`config.mk`:
```
export PLATFORM = asap7
export DESIGN_NAME = spi_xfer_arbiter
export DESIGN_NICKNAME = d
export VERILOG_FILES = /design/src/rtl/spi_pkg.sv /design/src/rtl/spi_rr_picker.sv /design/src/rtl/spi_xfer_arbiter.sv
export SDC_FILE = /design/constraint.sdc
export NUM_CORES = 1
export LEC_CHECK = 0
export BUFFER_PORTS_ARGS = -buffer_cell BUFx4_ASAP7_75t_R
export CAP_MARGIN = 25
export CORE_ASPECT_RATIO = 1.2
export CORE_MARGIN = 3
export CORE_UTILIZATION = 55
export CORNER = TC
export CTS_BUF_LIST = BUFx8_ASAP7_75t_R
export DETAILED_ROUTE_END_ITERATION = 7
export PLACE_DENSITY_LB_ADDON = 0.1
export SKIP_CTS_REPAIR_TIMING = 1
export SLEW_MARGIN = 0
export SYNTH_ARGS = -nofsm -noshare
export SYNTH_HDL_FRONTEND = slang
export SYNTH_SLANG_ARGS = --single-unit
```
`constraint.sdc`:
```
# times in ps, capacitances in fF
create_clock -name PCLK -period 650 [get_ports PCLK]
set_clock_uncertainty 20 [all_clocks]
set_input_delay 97.5 -clock PCLK [delete_from_list [all_inputs] [get_ports PCLK]]
set_output_delay 97.5 -clock PCLK [all_outputs]
set_load 1 [all_outputs]
```
`src/rtl/spi_pkg.sv`:
```
// rtl/spi_pkg.sv - shared state type, index-width helper and timeout default for the SPI arbiter
package spi_pkg;

  typedef enum logic [2:0] {
    IDLE,
    LOAD,
    WAIT_START,
    WAIT_END,
    DONE
  } spi_arb_state_e;

  localparam int SPI_DEFAULT_TIMEOUT = 4096;

  // Index width for n requesters; never less than 1 bit.
  function automatic int clog2(input int n);
    int r;
    r = 0;
    for (int i = 0; i < 31; i++) begin
      if ((1 << i) < n) r = i + 1;
    end
    return (r == 0) ? 1 : r;
  endfunction

endpackage

```
`src/rtl/spi_rr_picker.sv`:
```
// rtl/spi_rr_picker.sv - combinational round-robin select, scanning upward from last_grant+1
module spi_rr_picker
  import spi_pkg::*;
#(
  parameter int N     = 4,
  parameter int IDX_W = clog2(N)
) (
  input  logic [N-1:0]     req,
  input  logic [IDX_W-1:0] last_grant,
  output logic [N-1:0]     gnt,
  output logic [IDX_W-1:0] idx,
  output logic             valid
);

  always_comb begin
    logic [IDX_W-1:0] k;
    gnt   = '0;
    idx   = '0;
    valid = 1'b0;
    k     = '0;
    for (int i = 1; i <= N; i++) begin
      k = IDX_W'((int'(last_grant) + i) % N);
      if (!valid && req[k]) begin
        valid  = 1'b1;
        gnt[k] = 1'b1;
        idx    = k;
      end
    end
  end

endmodule

```
`src/rtl/spi_xfer_arbiter.sv`:
```
// rtl/spi_xfer_arbiter.sv - round-robin sharing of one SPI transfer engine among NUM_REQ requesters
// Optional watchdog: define SPI_ARB_TIMEOUT_EN.
module spi_xfer_arbiter
  import spi_pkg::*;
#(
  parameter int NUM_REQ        = 4,
  parameter int DATA_W         = 8,
  parameter int TIMEOUT_CYCLES = SPI_DEFAULT_TIMEOUT
) (
  input  logic                        PCLK,
  input  logic                        PRESET_n,
  input  logic                        spi_en_i,
  input  logic                        mstr_i,
  input  logic [NUM_REQ-1:0]          req_i,
  input  logic [NUM_REQ*DATA_W-1:0]   wdata_i,
  input  logic                        tip_i,
  input  logic                        receive_data_i,
  input  logic [DATA_W-1:0]           miso_data_i,
  output logic                        send_data_o,
  output logic [DATA_W-1:0]           mosi_data_o,
  output logic [NUM_REQ-1:0]          gnt_o,
  output logic [NUM_REQ-1:0]          done_o,
  output logic [DATA_W-1:0]           rdata_o,
  output logic                        busy_o,
  output logic                        timeout_o
);

  localparam int IDX_W = clog2(NUM_REQ);

  if (NUM_REQ < 2 || NUM_REQ > 8) begin : g_bad_num_req
    $error("spi_xfer_arbiter: NUM_REQ must be 2..8");
  end
  if (TIMEOUT_CYCLES < 2 || TIMEOUT_CYCLES > 65536) begin : g_bad_timeout
    $error("spi_xfer_arbiter: TIMEOUT_CYCLES must be 2..65536");
  end

  spi_arb_state_e       state;
  logic [IDX_W-1:0]     last_grant;
  logic [IDX_W-1:0]     win_idx;
  logic [NUM_REQ-1:0]   pick_gnt;
  logic [IDX_W-1:0]     pick_idx;
  logic                 pick_valid;
  logic [DATA_W-1:0]    pick_wdata;
  logic                 run;

  assign run = spi_en_i & mstr_i;

  spi_rr_picker #(
    .N     (NUM_REQ),
    .IDX_W (IDX_W)
  ) u_picker (
    .req        (req_i),
    .last_grant (last_grant),
    .gnt        (pick_gnt),
    .idx        (pick_idx),
    .valid      (pick_valid)
  );

  always_comb begin
    pick_wdata = '0;
    for (int k = 0; k < NUM_REQ; k++) begin
      if (pick_gnt[k]) pick_wdata = wdata_i[k*DATA_W +: DATA_W];
    end
  end

`ifdef SPI_ARB_TIMEOUT_EN
  // Arm one cycle early so the pulse lands on the cycle the count reaches TIMEOUT_CYCLES-1.
  localparam logic [15:0] WD_ARM = 16'(TIMEOUT_CYCLES - 2);
  logic [15:0] wd_cnt;
  logic        timeout_q;
  assign timeout_o = timeout_q;
`else
  assign timeout_o = 1'b0;
`endif

  always_ff @(posedge PCLK or negedge PRESET_n) begin
    if (!PRESET_n) begin
      state       <= IDLE;
      gnt_o       <= '0;
      done_o      <= '0;
      send_data_o <= 1'b0;
      mosi_data_o <= '0;
      rdata_o     <= '0;
      busy_o      <= 1'b0;
      last_grant  <= IDX_W'(NUM_REQ - 1);
      win_idx     <= '0;
`ifdef SPI_ARB_TIMEOUT_EN
      wd_cnt      <= '0;
      timeout_q   <= 1'b0;
`endif
    end else begin
      send_data_o <= 1'b0;
      done_o      <= '0;
`ifdef SPI_ARB_TIMEOUT_EN
      timeout_q   <= 1'b0;
`endif
      if (state != IDLE && !run) begin
        state  <= IDLE;
        gnt_o  <= '0;
        busy_o <= 1'b0;
      end else begin
        case (state)
          IDLE: begin
            if (run && pick_valid) begin
              state       <= LOAD;
              gnt_o       <= pick_gnt;
              win_idx     <= pick_idx;
              mosi_data_o <= pick_wdata;
              send_data_o <= 1'b1;
              busy_o      <= 1'b1;
`ifdef SPI_ARB_TIMEOUT_EN
              wd_cnt      <= '0;
`endif
            end
          end
          LOAD: state <= WAIT_START;
          WAIT_START, WAIT_END: begin
            // A strobe in WAIT_START is a transfer too short for tip to be seen.
            if (receive_data_i) begin
              rdata_o <= miso_data_i;
              done_o  <= gnt_o;
              state   <= DONE;
            end else begin
              if (state == WAIT_START && tip_i) state <= WAIT_END;
`ifdef SPI_ARB_TIMEOUT_EN
              wd_cnt <= wd_cnt + 16'd1;
              if (timeout_q) begin
                state      <= IDLE;
                gnt_o      <= '0;
                busy_o     <= 1'b0;
                last_grant <= win_idx;
              end else if (wd_cnt == WD_ARM) begin
                timeout_q <= 1'b1;
              end
`endif
            end
          end
          DONE: begin
            state      <= IDLE;
            gnt_o      <= '0;
            busy_o     <= 1'b0;
            last_grant <= win_idx;
          end
          default: state <= IDLE;
        endcase
      end
    end
  end

endmodule
```
---- Word level (Yosys, flattened, before mapping) ----
Index checks and enable logic that the tools add are counted.
cells by class
  shift operators ......................... 0
  div/mod/pow operators ................... 0
  magnitude comparators ................... 8
  reduce and logical (&&, ||, !) cells .... 23
  multiplexer cells ....................... 49
  $mul .................................... 0
  bitwise logic cells ..................... 5
  add/sub/neg operators ................... 4
  equal/unequal tests ..................... 6
operators by type and width
  kind                                                                                 count
  4-bit two-way mux                                                                    9
  8-bit two-way mux                                                                    4
  1-bit two-way mux                                                                    17
  2-bit by 3-bit < comparator with 1-bit output, second input constant                 4
  3-bit two-way mux                                                                    4
  4-bit bitwise OR                                                                     3
  1-bit logical AND                                                                    10
  3-bit one-hot mux with 3 select lines                                                1
  1-bit binary-select mux with 2-bit select                                            4
  1-bit demux with 2-bit select                                                        4
  2-bit by 1-bit greater-or-equal comparator with 1-bit output, second input constant  4
  2-bit two-way mux                                                                    4
  4-bit one-hot mux with 2 select lines                                                1
  3-bit by 2-bit equality test with 1-bit output, second input constant                2
  2-bit AND reduction                                                                  3
  3-bit AND reduction                                                                  2
  3-bit nonzero test                                                                   2
  2-bit by 1-bit adder with 2-bit output, second input constant                        2
  2-bit adder, second input constant                                                   2
  1-bit logical NOT                                                                    4
  4-bit inequality test, second input constant                                         1
  3-bit by 1-bit equality test with 1-bit output, second input constant                1
  3-bit equality test, second input constant                                           1
  3-bit logical NOT                                                                    1
  other kinds (5)                                                                      5
word-level totals
  output and inout bits ................... 27
  bits in writable memories ............... 0
  word-level logic and storage cells ...... 104
  memory bits (read-only) ................. 0
  flip-flop bits (word level) ............. 33
  memories kept ........................... 0
  bits in latches ......................... 0

---- Logic depth before layout (Yosys ltp) ----
Gate-level depths: netlist of run 1.
  word-level depth ........................ 17
  depth in mapped cells ................... 7

---- By module ----
A second synthesis of run 1 with hierarchy kept.
second synthesis, totals
  cell total of the unflattened synthesis .. 216
  area, all modules ....................... 28.927 um^2
by module, submodules not included
  module            instances  cells each  area an instance (um^2)
  spi_xfer_arbiter  1          184         25.719
  spi_rr_picker     1          32          3.208

---- Least setup slack after synthesis of run 1 ----
Ideal clock, no wire load.
  path kind ............................... input to register
  start point ............................. in req_i[1]
  end point ............................... reg mosi_data_o[0]
  arrival ................................. 246.8 ps
  stages on the path ...................... 7
  setup slack ............................. 354.7 ps
  path buffers ............................ 2
  cell sequence ........................... BUFx6f -> OR4x1 -> AND2x4 -> NAND2x2 -> BUFx12f -> AOI21x1 -> AOI22x1
on the way
  longest elaborated chain between the ends .. 16
  elaborated cells on any way between the ends .. 31
ends and longest elaborated chain
  what                                       line                     RTL
  from (decl)                                spi_xfer_arbiter.sv:14   input logic [NUM_REQ-1:0] req_i,
  1-bit binary-select mux with 2-bit select  spi_rr_picker.sv:23      if (!valid && req[k]) begin
  1-bit two-way mux (implied by the code)    spi_rr_picker.sv:23
  1-bit two-way mux                          spi_rr_picker.sv:23
  1-bit logical NOT                          spi_rr_picker.sv:23
  1-bit logical AND                          spi_rr_picker.sv:23
  1-bit two-way mux                          spi_rr_picker.sv:23
  1-bit logical NOT                          spi_rr_picker.sv:23
  1-bit logical AND                          spi_rr_picker.sv:23
  1-bit two-way mux                          spi_rr_picker.sv:23
  1-bit logical NOT                          spi_rr_picker.sv:23
  1-bit logical AND                          spi_rr_picker.sv:23
  4-bit two-way mux                          spi_rr_picker.sv:23
  8-bit two-way mux (4 in series)            spi_xfer_arbiter.sv:62   if (pick_gnt[k]) pick_wdata = wdata_i[k*DATA_W +: DATA_W];
  to (signal assigned)                       spi_xfer_arbiter.sv:108  mosi_data_o <= pick_wdata;
  to (decl)                                  spi_xfer_arbiter.sv:20   output logic [DATA_W-1:0] mosi_data_o,
Several ways; a longest one is shown, not always the timed one. The select of a mux whose other input is x is not followed.
A chain may end at the register's enable or synchronous reset.

---- Final worst setup path of run 1 ----
  start point ............................. in req_i[1]
  end point ............................... reg mosi_data_o[4]
The elaborated chain is that of the path after synthesis.

==> impl_metrics.py, run 1 <==
metrics = {
    "critical_path": {
        "crit_type": "primary input to flop",
        "path_max_fanout": 22,
        "reg2reg_from": "last_grant[0]",
        "cp.arrival_ps": 310,
        "r2r-end": "mosi_data_o[6]",
        "rrSetupSlack_ps": 344,
        "crit_path_start": "req_i[1]",
        "critPathCaptureType": "flop",
        "critPathRequiredTime_ps": 653,
        "startpoint_type": "primary input",
        "reg2reg_depth": 5,
    },
    "placement": {
        "dpl.hpwl_um": 598.9,
        "dp_worst_setup_slack_ps": 298.1,
        "placed_cells": 358,
        "gp_congestion": 0.5321,
        "port-buffer-count": 75,
    },
    "logic_synthesis": {
        "synth_cell_types": 35,
        "synth_common_cells": "INVx1, DFFASRHQNx1, AO21x1, AND2x2",
        "synthArstFlopShare_pct": 100.0,
        "syn_avg_cell_area_um2": 0.1355,
        "ys_top_cells_by_area": "DFFASRHQNx1, INVx1, OA222x2",
        "synth_area_um2": 28.18,
        "synth-seq-cells": 33,
        "yosysTopAreaCell": "DFFASRHQNx1",
        "synthCells": 208,
        "yosysWarnings": 1,
        "ys.flop_type": "DFFASRHQNx1",
        "yosysMostFrequentCell": "INVx1",
        "yosysSeqAreaShare_pct": 44.39,
        "synth_top_area_share_pct": 44.39,
    },
    "routing": {
        "via_count": 2175,
        "drt_iter0_markers": 68,
        "post_drt_wl_per_cell_um": 1.954,
        "ant_nets": 0,
        "wl_um": 715,
        "drc": 0,
        "vias_per_cell": 5.943,
        "first_pass_iters": 4,
    },
    "sta": {
        "finalCritPeriodShare_pct": 47.20,
        "setup_viol": 0,
        "finalSetupTns_ps": 0,
        "timing.hold.ws_ps": 37.36,
        "slew_viol_final": 0,
        "hold_violations": 0,
        "worstMarginPinSlew_ps": 140.0,
        "layout_min_cycle_time_ps": 306.8,
        "fmaxAchievable_mhz": 3259,
        "rsz0062_at_grt": "false",
        "setup_ws_ps": 343.2,
        "relSlewSlack_pct": 56.25,
    },
    "run": {
        "drv_cap": 0,
    },
    "final_layout": {
        "nets": 359,
        "syn2layout_area_growth_pct": 36.37,
        "n_fill_cell": 252,
        "register_area_um2": 12.51,
        "fin_cells": 366,
        "drive_gt1_share_pct": 41.61,
        "multi_input_area_um2": 11.10,
        "diodes": 0,
    },
    "floorplanning": {
        "core_um2": 48.99,
        "row_count": 28,
        "start_util_pct": 57.53,
        "dieWidth_um": 12.53,
        "die-height_um": 13.84,
        "ios": 77,
        "die-area_um2": 173.5,
    },
    "power": {
        "p_per_area_nw_per_um2": 6547,
        "comb_power_share_pct": 39.8,
        "vdd.ir_drop.worst_mv": 1.921,
        "p_leak_uw": 0.02875,
        "pwr-share-clk_pct": 22.8,
        "seqPwrFrac_pct": 37.4,
        "power.total_uw": 251.6,
        "swShare_pct": 30.47,
        "switchingPower_uw": 76.67,
        "internal_power_uw": 174.9,
    },
    "worst_hold_path": {
        "hold_start": "mosi_data_o[2]",
        "holdPathStages": 1,
        "holdCritPathClass": "flop to flop",
        "hold_path_end": "mosi_data_o[2]",
    },
    "clock_network": {
        "clock-sinks": 33,
        "insertion_delay_ps": 47,
        "cts_buffers": 5,
        "cts.path.max_buffers": 2,
        "cts-root-buf": "BUFx8",
        "htree_levels": 2,
        "cts_tree": "built",
        "clk_pin_slew_ps": 15,
    },
    "grt": {
        "grt_first_pass_wirelength_um": 1077,
        "grtUsageTotal_pct": 4.978,
        "grt_max_degree": 34,
        "grt_overflow": 0,
        "grt_pass1_vias": 2098,
    },
    "status": {
        "status": "finished, final reports clean",
    },
}
[metal layers]
layer	track usage [%]	wire length, um	up-vias
M1	-	-	836
M4	3.008	107	68
M6	0	0	0
M7	0	0	-
M5	3.369	71	0
M2	9.216	221	1111
M3	9.052	315	160
[registers in the layout (all words and copies together) (netlist names), 2 cells and up]
register and flops:
win_idx 2, last_grant 2, state 3, gnt_o 4
mosi_data_o 8, rdata_o 8, done_o 4
[cells by family (layout without fill, tap and decap cells)]
family                 count (synthesis)  after routing  synth area share, %
buffers and inverters                 75            145                15.93
AOI/OAI and AO/OA                     63             63                27.73
and+or+nand+nor                       35             35                11.64
DFF                                   33             33                44.39
other                                  2             34               0.3104
[how the worst max path moves through the flow]
stage          slack (ps)  cells after the start             end
2_1_floorplan         355                      7  mosi_data_o[0]
3_3_place_gp          301                      6      win_idx[1]
3_5_place_dp          298                      6      win_idx[1]
4_1_cts               347                      6  mosi_data_o[0]
5_1_grt               335                      6  mosi_data_o[7]
6_report              343                      6  mosi_data_o[4]
[area by class of cell]
class | count | area share (%)
flip-flops and latches | 33 | 32.55
multi-input cells | 98 | 28.87
repair buffers | 75 | 19.92
inverters | 62 | 7.208
well taps | 56 | 4.249
tie cells | 34 | 3.869
clock buffers | 7 | 3.187
clock inverters | 1 | 0.1517
[cells in the final DEF, fill, tap and decap left out, drive strengths merged, types with 3 or more instances in the layout]
cell type,instances
OR2,5
INV,63
AO21,14
TIEHI,33
AOI21,9
NAND2,7
NOR2,3
OA21,9
OA222,8
OAI21,4
BUF,82
AND2,11
OR4,4
OA211,3
AOI22,8
DFFASRHQN,33
[worst max-delay path: stages]
cell     delay (ps)
BUFx4            29
OR4x1            45
AND2x4           24
NAND2x2          56
AOI21x1          28
AOI22x1          19
[power by group through the flow]
stage	registers, uW	clock network (uW)	logic [uW]
2_1_floorplan	92.7	0	63.5
3_3_place_gp	94.7	0	101
3_5_place_dp	95.3	0	102
4_1_cts	94.1	57.9	102
5_1_grt	95.4	60.1	107
6_report	94.2	57.3	100
[through the flow]
stage	area [um2]	utilization [%]
CTS	38.43	78.45
finish	38.43	78.45
global route	38.43	78.45
floorplan	29.58	-
detailed placement	37.15	75.83
global placement	37.15	75.83
Note: power is estimated with default switching activity, not from simulation.
==> inputs of run 2 (changes only) <==
CORE_UTILIZATION = 53   (was 55)
clock period = 310 ps   (was 650 ps; I/O delays follow)
==> impl_metrics.py, run 2 (synthesis results as in run 1) <==
metrics = {
    "floorplanning": {
        "ios": 77,
        "row_count": 28,
        "die-height_um": 13.99,
        "start_util_pct": 56.59,
        "die-area_um2": 177.0,
        "core_um2": 49.81,
        "dieWidth_um": 12.66,
    },
    "power": {
        "internal_power_uw": 349.0,
        "p_leak_uw": 0.02901,
        "switchingPower_uw": 163.9,
        "pwr-share-clk_pct": 20.4,
        "p_per_area_nw_per_um2": 13270,
        "vdd.ir_drop.worst_mv": 2.995,
        "comb_power_share_pct": 41.5,
        "seqPwrFrac_pct": 38.1,
        "swShare_pct": 31.96,
    },
    "critical_path": {
        "reg2reg_from": "last_grant[1]",
        "critPathRequiredTime_ps": 315,
        "startpoint_type": "flop",
        "critPathCaptureType": "flop",
        "crit_type": "flop to flop",
        "path_max_fanout": 9,
        "cp.depth": 5,
        "cp.arrival_ps": 288,
        "worst-path-buf-inv": 0,
        "reg2reg_depth": 5,
        "cpLargestDelayFamily": "compound AO/OA/AOI/OAI gates",
        "slowest_stage": "DFFASRHQNx1",
        "cp_common_cell": "AO21x1",
        "slowest_delay_ps": 82,
        "worstPathCellList": "AO21x1 > AO21x1 > AO21x1 > OA222x2 > AOI22x1",
        "rrSetupSlack_ps": 28,
        "r2r-end": "mosi_data_o[7]",
        "crit_path_start": "last_grant[1]",
    },
    "run": {
        "drv_cap": 0,
    },
    "routing": {
        "vias_per_cell": 5.838,
        "ant_nets": 0,
        "post_drt_wl_per_cell_um": 1.911,
        "wl_m3_um": 294,
        "wl_um": 709,
        "drc": 0,
        "first_pass_iters": 4,
        "via_count": 2166,
        "drt_iter0_markers": 51,
        "wl_m2_um": 222,
        "wl_m4_um": 101,
    },
    "final_layout": {
        "layout_common_cells": "BUFx4, INVx1, DFFASRHQNx1, TIEHIx1, AO21x1",
        "top_regs": "mosi_data_o (8), rdata_o (8)",
        "nets": 364,
        "syn2layout_area_growth_pct": 37.15,
        "drive_gt1_share_pct": 42.54,
        "n_fill_cell": 279,
        "diodes": 0,
        "layout_commonest_cell": "BUFx4",
    },
    "sta": {
        "setup_viol": 0,
        "timing.hold.ws_ps": 2.514,
        "finalCritPeriodShare_pct": 91.04,
        "relSlewSlack_pct": 64.24,
        "rsz0062_at_grt": "false",
        "worstMarginPinSlew_ps": 114.4,
        "finalSetupTns_ps": 0,
        "slew_viol_final": 0,
        "fmaxAchievable_mhz": 3543,
        "layout_min_cycle_time_ps": 282.2,
        "hold_violations": 0,
    },
    "clock_network": {
        "clk_pin_slew_ps": 15,
        "insertion_delay_ps": 47,
        "clock-sinks": 33,
        "cts-root-buf": "BUFx8",
        "cts_tree": "built",
        "cts.path.max_buffers": 2,
        "htree_levels": 2,
        "cts_buffers": 5,
    },
    "worst_hold_path": {
        "hold_path_end": "state[1]",
        "holdPathStages": 2,
        "holdCritPathClass": "primary input to flop",
        "hold_start": "receive_data_i",
    },
    "placement": {
        "gp_congestion": 0.5304,
        "port-buffer-count": 75,
        "dpl.hpwl_um": 591,
    },
    "grt": {
        "grt_overflow": 0,
        "grtUsageTotal_pct": 4.922,
        "grt_first_pass_wirelength_um": 1097,
        "grt_max_degree": 34,
        "grt_pass1_vias": 2063,
    },
    "status": {
        "status": "finished, final reports clean",
    },
}
[run 2: area by class of cell]
class                   count  area, um2  area share, %
clock buffers               5     0.8748          2.263
clock inverters             3     0.2041         0.5281
inverters                  62      2.770          7.167
multi-input cells          98      11.10          28.71
flip-flops and latches     33      12.51          32.37
well taps                  56      1.633          4.225
tie cells                  34      1.487          3.848
repair buffers             80      8.077          20.90
[run 2: metrics by stage]
stage	setup WS, ps	area [um2]	cells	util [%]	total power (uW)
floorplan	47.72	29.58	240	-	327.4
global placement	22.05	37.50	362	75.29	412.1
detailed placement	20.93	37.50	362	75.29	413.9
CTS	28.64	38.58	370	77.46	519.3
global route	20.15	38.65	371	77.61	536.5
finish	27.79	38.65	371	77.61	513.0
[run 2: power groups by stage]
stage	clock network [uW]	registers (uW)	logic, uW
global placement	0	197	215
floorplan	0	194	133
detailed placement	0	198	216
finish	105	195	213
CTS	107	196	217
global route	111	198	227
[run 2: worst max-delay path by stage]
stage / endpoint / slack [ps]
final: mosi_data_o[7] / 28
after detailed placement: mosi_data_o[0] / 21
after floorplan: mosi_data_o[0] / 48
after CTS: mosi_data_o[7] / 29
after global routing: mosi_data_o[7] / 20
after global placement: mosi_data_o[0] / 22
[run 2: worst reg2reg max path: stages, from the launching register on]
cell and delay, ps:
DFFASRHQNx1 82, AO21x1 32, AO21x1 20, AO21x1 43, OA222x2 48, AOI22x1 15
[run 2: metal layers]
| metal | track usage (%) | share of wire, % | vias up |
|---|---|---|---|
| M5 | 3.833 | 13 | 0 |
| M2 | 8.847 | 31 | 1107 |
| M6 | 0 | 0 | 0 |
| M3 | 8.524 | 41 | 141 |
| M7 | 0 | 0 | - |
| M4 | 3.347 | 14 | 72 |
| M1 | - | - | 846 |
